**src/rtl/sr_input_conditioner_pkg.sv**
```systemverilog
// rtl/sr_input_conditioner_pkg.sv - shared types and width helpers for the SR input conditioner
package sr_cond_pkg;

  typedef enum logic [1:0] {
    IDLE      = 2'd0,
    SET_PULSE = 2'd1,
    RST_PULSE = 2'd2
  } state_t;

  localparam int CONFLICT_CNT_W = 8;
  localparam logic [CONFLICT_CNT_W-1:0] CONFLICT_CNT_MAX = '1;

  // Bits needed to hold 0..max_val, never less than one bit.
  function automatic int cnt_width(input int max_val);
    return (max_val < 1) ? 1 : $clog2(max_val + 1);
  endfunction

endpackage

```
**src/rtl/sr_input_conditioner_if.sv**
```systemverilog
// rtl/sr_input_conditioner_if.sv - raw request / conditioned pulse bundle (conflict_cnt_o with SR_CONFLICT_COUNT_EN)
interface sr_input_conditioner_if;

  logic set_raw;
  logic reset_raw;
  logic set_o;
  logic reset_o;
  logic q_o;
  logic conflict_o;
`ifdef SR_CONFLICT_COUNT_EN
  logic [sr_cond_pkg::CONFLICT_CNT_W-1:0] conflict_cnt_o;

  modport master (
    output set_raw, reset_raw,
    input  set_o, reset_o, q_o, conflict_o, conflict_cnt_o
  );
  modport slave (
    input  set_raw, reset_raw,
    output set_o, reset_o, q_o, conflict_o, conflict_cnt_o
  );
`else
  modport master (
    output set_raw, reset_raw,
    input  set_o, reset_o, q_o, conflict_o
  );
  modport slave (
    input  set_raw, reset_raw,
    output set_o, reset_o, q_o, conflict_o
  );
`endif

endinterface

```
**src/rtl/sr_input_conditioner_debounce.sv**
```systemverilog
// rtl/sr_input_conditioner_debounce.sv - one channel: synchroniser, debounce counter, rising-edge strobe
module sr_debounce
  import sr_cond_pkg::*;
#(
  parameter int SYNC_STAGES     = 2,
  parameter int DEBOUNCE_CYCLES = 16
) (
  input  logic clk,
  input  logic rst_n,
  input  logic raw,
  output logic level,
  output logic rise
);

  localparam int CNT_W = cnt_width(DEBOUNCE_CYCLES);
  localparam logic [CNT_W-1:0] CNT_LAST = CNT_W'(DEBOUNCE_CYCLES - 1);

  logic [SYNC_STAGES-1:0] sync_q;
  logic [CNT_W-1:0]       cnt;
  logic                   synced;

  assign synced = sync_q[SYNC_STAGES-1];

  // The strobe is registered on the same edge the level flips, so it
  // is high exactly in the first cycle the new level is visible.
  always_ff @(posedge clk or negedge rst_n) begin
    if (!rst_n) begin
      sync_q <= '0;
      cnt    <= '0;
      level  <= 1'b0;
      rise   <= 1'b0;
    end else begin
      sync_q <= {sync_q[SYNC_STAGES-2:0], raw};
      rise   <= 1'b0;
      if (synced == level) begin
        cnt <= '0;
      end else if (cnt == CNT_LAST) begin
        cnt   <= '0;
        level <= synced;
        rise  <= synced;
      end else begin
        cnt <= cnt + 1'b1;
      end
    end
  end

endmodule

```
**src/rtl/sr_input_conditioner.sv**
```systemverilog
// rtl/sr_input_conditioner.sv - debounced, mutually exclusive set/reset pulses for an SR latch (SR_CONFLICT_COUNT_EN adds a conflict counter)
module sr_input_conditioner
  import sr_cond_pkg::*;
#(
  parameter int SYNC_STAGES     = 2,
  parameter int DEBOUNCE_CYCLES = 16,
  parameter int PULSE_CYCLES    = 1
) (
  input logic                  clk,
  input logic                  rst_n,
  sr_input_conditioner_if.slave bus
);

  localparam int PULSE_W = cnt_width(PULSE_CYCLES - 1);
  localparam logic [PULSE_W-1:0] PULSE_LOAD = PULSE_W'(PULSE_CYCLES - 1);

  logic               deb_set;
  logic               deb_rst;
  logic               req_set;
  logic               req_rst;
  logic               drop;
  state_t             state;
  logic [PULSE_W-1:0] pulse_cnt;
  logic               set_q;
  logic               reset_q;
  logic               q_q;
  logic               conflict_q;

  sr_debounce #(
    .SYNC_STAGES     (SYNC_STAGES),
    .DEBOUNCE_CYCLES (DEBOUNCE_CYCLES)
  ) u_set_deb (
    .clk   (clk),
    .rst_n (rst_n),
    .raw   (bus.set_raw),
    .level (deb_set),
    .rise  (req_set)
  );

  sr_debounce #(
    .SYNC_STAGES     (SYNC_STAGES),
    .DEBOUNCE_CYCLES (DEBOUNCE_CYCLES)
  ) u_rst_deb (
    .clk   (clk),
    .rst_n (rst_n),
    .raw   (bus.reset_raw),
    .level (deb_rst),
    .rise  (req_rst)
  );

  // A request is only honoured from IDLE with the opposite channel released.
  always_comb begin
    drop = 1'b0;
    if (state == IDLE) begin
      drop = (req_set && req_rst) || (req_set && deb_rst) || (req_rst && deb_set);
    end else begin
      drop = req_set || req_rst;
    end
  end

  always_ff @(posedge clk or negedge rst_n) begin
    if (!rst_n) begin
      state      <= IDLE;
      pulse_cnt  <= '0;
      set_q      <= 1'b0;
      reset_q    <= 1'b0;
      q_q        <= 1'b0;
      conflict_q <= 1'b0;
    end else begin
      conflict_q <= drop || (deb_set && deb_rst);
      case (state)
        IDLE: begin
          if (req_set && !drop) begin
            state     <= SET_PULSE;
            set_q     <= 1'b1;
            q_q       <= 1'b1;
            pulse_cnt <= PULSE_LOAD;
          end else if (req_rst && !drop) begin
            state     <= RST_PULSE;
            reset_q   <= 1'b1;
            q_q       <= 1'b0;
            pulse_cnt <= PULSE_LOAD;
          end
        end
        SET_PULSE, RST_PULSE: begin
          if (pulse_cnt == '0) begin
            state   <= IDLE;
            set_q   <= 1'b0;
            reset_q <= 1'b0;
          end else begin
            pulse_cnt <= pulse_cnt - 1'b1;
          end
        end
        default: begin
          state   <= IDLE;
          set_q   <= 1'b0;
          reset_q <= 1'b0;
        end
      endcase
    end
  end

  assign bus.set_o      = set_q;
  assign bus.reset_o    = reset_q;
  assign bus.q_o        = q_q;
  assign bus.conflict_o = conflict_q;

`ifdef SR_CONFLICT_COUNT_EN
  logic [CONFLICT_CNT_W-1:0] conflict_cnt;

  always_ff @(posedge clk or negedge rst_n) begin
    if (!rst_n) begin
      conflict_cnt <= '0;
    end else if (conflict_q && conflict_cnt != CONFLICT_CNT_MAX) begin
      conflict_cnt <= conflict_cnt + 1'b1;
    end
  end

  assign bus.conflict_cnt_o = conflict_cnt;
`endif

endmodule

```
**src/flat_wrapper.sv**
```systemverilog
// flat-port wrapper written by rule: the top's interface ports become plain ports
module sr_input_conditioner_flat import sr_cond_pkg::*;
#(
  parameter int SYNC_STAGES     = 2,
  parameter int DEBOUNCE_CYCLES = 16,
  parameter int PULSE_CYCLES    = 1
)
  (clk, rst_n, bus_set_raw, bus_reset_raw, bus_set_o, bus_reset_o, bus_q_o, bus_conflict_o);
  sr_input_conditioner_if bus_i ();
  input logic clk;
  input logic rst_n;
  input wire logic [$bits(bus_i.set_raw)-1:0] bus_set_raw;
  input wire logic [$bits(bus_i.reset_raw)-1:0] bus_reset_raw;
  output wire logic [$bits(bus_i.set_o)-1:0] bus_set_o;
  output wire logic [$bits(bus_i.reset_o)-1:0] bus_reset_o;
  output wire logic [$bits(bus_i.q_o)-1:0] bus_q_o;
  output wire logic [$bits(bus_i.conflict_o)-1:0] bus_conflict_o;
  assign bus_i.set_raw = bus_set_raw;
  assign bus_i.reset_raw = bus_reset_raw;
  assign bus_set_o = bus_i.set_o;
  assign bus_reset_o = bus_i.reset_o;
  assign bus_q_o = bus_i.q_o;
  assign bus_conflict_o = bus_i.conflict_o;
  sr_input_conditioner #(.SYNC_STAGES(SYNC_STAGES), .DEBOUNCE_CYCLES(DEBOUNCE_CYCLES), .PULSE_CYCLES(PULSE_CYCLES)) u_core (.clk(clk), .rst_n(rst_n), .bus(bus_i));
endmodule
```
**config.mk**
```make
export PLATFORM = ihp-sg13g2
export DESIGN_NAME = sr_input_conditioner_flat
export DESIGN_NICKNAME = d
export VERILOG_FILES = /design/src/rtl/sr_input_conditioner_pkg.sv /design/src/rtl/sr_input_conditioner_if.sv /design/src/rtl/sr_input_conditioner_debounce.sv /design/src/rtl/sr_input_conditioner.sv /design/src/flat_wrapper.sv
export SDC_FILE = /design/constraint.sdc
export NUM_CORES = 1
export LEC_CHECK = 0
export BUFFER_PORTS_ARGS = -buffer_cell sg13g2_buf_4
export CORE_AREA = 20 20 83 86
export CTS_CLUSTER_SIZE = 5
export DETAILED_ROUTE_END_ITERATION = 8
export DIE_AREA = 0 0 103 106
export GPL_ROUTABILITY_DRIVEN = 0
export PLACE_DENSITY = 0.66
export RECOVER_POWER = 25
export SYNTH_ARGS = -nofsm -noshare
export SYNTH_HDL_FRONTEND = slang
export SYNTH_SLANG_ARGS = --single-unit
```
**constraint.sdc**
```tcl
create_clock -name clk -period 0.8 [get_ports clk]
set_input_delay 0.08 -clock clk [delete_from_list [all_inputs] [get_ports clk]]
set_output_delay 0.08 -clock clk [all_outputs]
set_load 0.03 [all_outputs]
```
After elaboration in Yosys (flattened, before gate mapping)
Cells that the tools add are included.

storage, ports and cells
  bits in registers = 25
  output and inout bits = 4

operators by class
  reduce and logical (&&, ||, !) cells = 22
  muxes and demuxes = 24
  bitwise operators = 2
  add/sub/neg operators = 3
  equal/unequal tests = 11

operators by type and width
  cell                                                             count
  5-bit two-way mux                                                4
  1-bit two-way mux                                                13
  2-bit AND reduction                                              6
  5-bit by 1-bit adder with 5-bit output, second input constant    2
  5-bit by 4-bit == test with 1-bit output, second input constant  2
  2-bit inequality test, second input constant                     4
  1-bit logical AND                                                6
  2-bit two-way mux                                                3
  1-bit case mux with 2 select lines                               3
  1-bit logical OR                                                 4
  2-bit case mux with 2 select lines                               1
  2-bit nonzero test                                               2
  3-bit inequality test, second input constant                     1
  3-bit AND reduction                                              1
  1-bit == test                                                    2
  2-bit by 1-bit == test with 1-bit output, second input constant  1
  2-bit == test, second input constant                             1
  2-bit zero test                                                  1
  1-bit inverter                                                   2
  2-bit OR reduction                                               1
  1-bit zero test                                                  1
  1-bit subtractor, second input constant                          1

Logic depth before layout (Yosys ltp)
  depth after elaboration = 9
  depth in mapped cells = 4
  mapped depth without buffers = 3

Hierarchy
Synthesis repeated with hierarchy kept, for this count alone.

unflattened totals
  cells, all modules = 77
  area, all modules = 1700.1 sq um

modules (own cells, without submodules)
  module                instances  area each (sq um)  cells an instance
  sr_debounce           2          615.1              26
  sr_input_conditioner  1          469.9              25

Least setup slack after synthesis
Ideal clock, no wire load.

  path kind = flip-flop to flip-flop
  start point = reg u_core.u_rst_deb.cnt[0]
  end point = reg u_core.u_rst_deb.level
  setup time = 0.122 ns
  path buffers = 0
  arrival = 0.616 ns
  slack = 0.062 ns
  stages on the path, launching flop included = 4
  cell sequence = dfrbpq_1 nand4_1 nor2_2 mux2_1

on the way
  cells in the longest elaborated chain, start to end = 2

RTL lines
  item                                      RTL line                             source
  from (decl)                               sr_input_conditioner_debounce.sv:19  logic [CNT_W-1:0] cnt;
  from (signal assigned)                    sr_input_conditioner_debounce.sv:42  cnt <= cnt + 1'b1;
  5-bit by 4-bit == test with 1-bit output  sr_input_conditioner_debounce.sv:37  end else if (cnt == CNT_LAST) begin
  2-bit AND reduction (no line)             --
  to (signal assigned)                      sr_input_conditioner_debounce.sv:39  level <= synced;
  to (decl)                                 sr_input_conditioner_debounce.sv:11  output logic level,

No other way between the ends.
A chain may end at the register's enable or synchronous reset.

Final worst setup path
  start point = reg u_core.u_set_deb.cnt[0]
  end point = reg u_core.u_set_deb.level

on the way
  cells in the longest elaborated chain, start to end = 2

RTL lines
  item                                      RTL line
  from (decl)                               sr_input_conditioner_debounce.sv:19
  from (signal assigned)                    sr_input_conditioner_debounce.sv:42
  5-bit by 4-bit == test with 1-bit output  sr_input_conditioner_debounce.sv:37
  2-bit AND reduction (no line)             --
  to (signal assigned)                      sr_input_conditioner_debounce.sv:39
  to (decl)                                 sr_input_conditioner_debounce.sv:11

No other way between the ends.

==> impl_metrics.json <==
{
  "mostFrequentLayoutCell": "dfrbpq_1",
  "crit_arrival_ns": 0.84,
  "boundaryPins": 8,
  "nWellTaps": 0,
  "drt_first_pass_iters": 4,
  "powerDensity_nw_per_um2": 1081,
  "ys_seq_elements": 24,
  "pins_over_their_fanout_limit": 0,
  "fp.dieW_um": 103,
  "grt_setup_unrepaired": "no",
  "grt_remaining_overflow": 0,
  "register_clock_pin_slew_on_the_reported_worst_setup_and_hold_paths_ns": 0.07,
  "finalSetupTns_ns": 0,
  "worst_pin_slew_ns": 0.2062,
  "drt-metal2-wl_um": 1089,
  "post-place-ws_ns": 0.06968,
  "whs_ns": 0.1908,
  "cap_violations": 0,
  "drt_drc_violations_left": 0,
  "run_status": "complete, no violations",
  "finalNetCount": 103,
  "finalSetupViolations": 0,
  "syn-num-nets": 82,
  "slew-limit-headroom_pct": 91.77,
  "dr_wl_metal3_um": 881,
  "layout.cells.non_filler": 97,
  "detailroute.via_count": 533,
  "global_route.usage.total_pct": 2.948,
  "cts_tree": "done",
  "finalCriticalPeriod_ns": 0.7530,
  "antenna_violating_nets_post_route": 0,
  "cp-end-kind": "flip-flop",
  "floorplan.initialDensity_pct": 44.90,
  "area_delta_synth_final_pct": 13.06,
  "cts_htree_levels": 2,
  "dp.cells": 90,
  "die_h_um": 106,
  "hold_viol_final": 0,
  "synth_cell_type_count": 19,
  "timing.critical_path.fanout_max": 5,
  "rr_worst_depth": 3,
  "initialDrtViolationCount": 26,
  "setup.worst_path.class": "reg -> reg",
  "first_pass_grt_wire_length_um": 3355,
  "vias_in_the_first_global_route": 539,
  "worst-endpoint-required_ns": 0.89,
  "ir_worst_vdd_mv": 8.357,
  "clockRootBuffer": "buf_2",
  "syn_avg_cell_area_um2": 21.73,
  "num_rows": 16,
  "largest_net_degree_at_the_start_of_global_routing": 9,
  "commonest_cells_after_routing_fill_and_taps_aside": "dfrbpq_1, nor2_1",
  "timing.reg2reg.setup_slack_ns": 0.05,
  "drt-total-wl_um": 1971,
  "clock-skew-final_ns": 0.007612,
  "worst_setup_path_start_kind": "flip-flop",
  "final.period_utilization_pct": 94.13,
  "hold_path.class": "in -> async",
  "slew_violations": 0,
  "cts_setup_buffers": 0,
  "clock_latency_ns": 0.19,
  "cts_buffers": 5,
  "fraction_of_final_layout_cells_with_drive_strength_greater_than_1_pct": 15.46,
  "antenna_found_initial": 0,
  "placed_area_um2": 1834,
  "syn_inst": 78,
  "finish.instance_area_um2": 1916,
  "dp.final_hpwl_um": 1452,
  "setup_ws_ns": 0.04696,
  "r2r_start": "u_core.u_set_deb.cnt[0]",
  "coreArea_um2": 3774,
  "clock.fmax_mhz": 1328,
  "n_antenna_cell": 0,
  "worstReg2RegEnd": "u_core.u_set_deb.level",
  "buffer_ports.inserted": 7,
  "synthesis.area_um2": 1695,
  "ys_seq_area_share_pct": 69.38,
  "cts-root-to-sink-buffers": 2,
  "wl_per_cell_um": 20.32,
  "metal4WireLength_um": 0,
  "dieArea_um2": 10920,
  "cts_sinks": 24,
  "leakage_nw": 126.4,
  "drt-vias-per-instance": 5.495,
  "synth_warnings": 1
}
layout make-up:
type                       count  area, um^2
timing repair buffer          15       172.4
multi-input combinational     47       488.1
fill                         206        1858
sequential                    24        1178
clock buffer                   5       45.36
inverter                       6       32.66
where the power goes:
part | switching (mW) | internal, mW
clock | 0.228 | 0.125
combinational | 0.0310 | 0.0294
sequential | 0.0167 | 1.64
total | 0.276 | 1.80
how the worst max path moves through the flow:
stage                            startpoint                     end  cells past startpoint  slack, ns
finish              u_core.u_set_deb.cnt[0]  u_core.u_set_deb.level                      3       0.05
global route        u_core.u_rst_deb.cnt[1]   u_core.u_rst_deb.rise                      3      0.001
CTS                 u_core.u_rst_deb.cnt[1]  u_core.u_rst_deb.level                      3       0.05
detailed placement  u_core.u_rst_deb.cnt[1]  u_core.u_rst_deb.level                      3       0.07
global placement    u_core.u_set_deb.cnt[0]  u_core.u_set_deb.level                      3       0.08
floorplan           u_core.u_rst_deb.cnt[0]  u_core.u_rst_deb.level                      3       0.06
layer usage:
layer	global-route usage [%]	up-vias	part of all wire (%)
Metal1	-	315	-
Metal2	7.678	218	55
Metal3	4.575	0	45
Metal4	0	0	0
Metal5	0	-	0
kinds of logic (layout without fill, tap and decap cells):
| group | after synthesis | count (layout) | synth area share, % |
|---|---|---|---|
| simple gates | 30 | 30 | 15.42 |
| flops | 24 | 24 | 69.38 |
| xor+xnor | 8 | 8 | 6.852 |
| compound gates | 7 | 7 | 3.747 |
| buf+inv | 7 | 26 | 2.463 |
| mux | 2 | 2 | 2.141 |
repair_timing:
item / CTS / global route
hold buffers: 2 / 0
resized for setup: 0 / 2
endpoints found under the hold margin: 2 / 0
setup endpoints to repair: 0 / 2
critical path, stage by stage (launching register included):
cell and delay (ns):
dfrbpq_1 0.24, nand4_1 0.15, nor2_1 0.09, mux2_1 0.17
sequential cells by signal (all words and copies together) (netlist names):
signal,flops
u_core.state,2
u_core.bus.set_o,1
u_core.u_set_deb.level,1
u_core.bus.reset_o,1
u_core.bus.q_o,1
u_core.u_set_deb.sync_q,2
u_core.bus.conflict_o,1
u_core.u_rst_deb.sync_q,2
u_core.u_rst_deb.cnt,5
u_core.u_rst_deb.rise,1
u_core.u_set_deb.cnt,5
u_core.u_rst_deb.level,1
u_core.u_set_deb.rise,1
per-stage QoR:
stage	util, %	power, mW
floorplan	-	1.710
global placement	48.61	1.742
detailed placement	48.61	1.745
CTS	50.67	2.086
global route	50.77	2.136
finish	50.77	2.071
synthesized netlist by cell type, drive strengths merged:
master  count  area (um^2)
nand3       2        18.14
nand3b      1        12.70
inv         6        32.66
a21oi       4        36.29
nand4       2        21.77
dfrbpq     24         1176
o21ai       3        27.22
nor2b       2        18.14
nor4        3        32.66
nor2       12        90.72
nand2       3        21.77
buf         1        9.072
xnor2       4        58.06
mux2        2        36.29
or2         2        18.14
nor3        2        18.14
and2        1        9.072
xor2        4        58.06
Power figures use the tool's default switching activity.
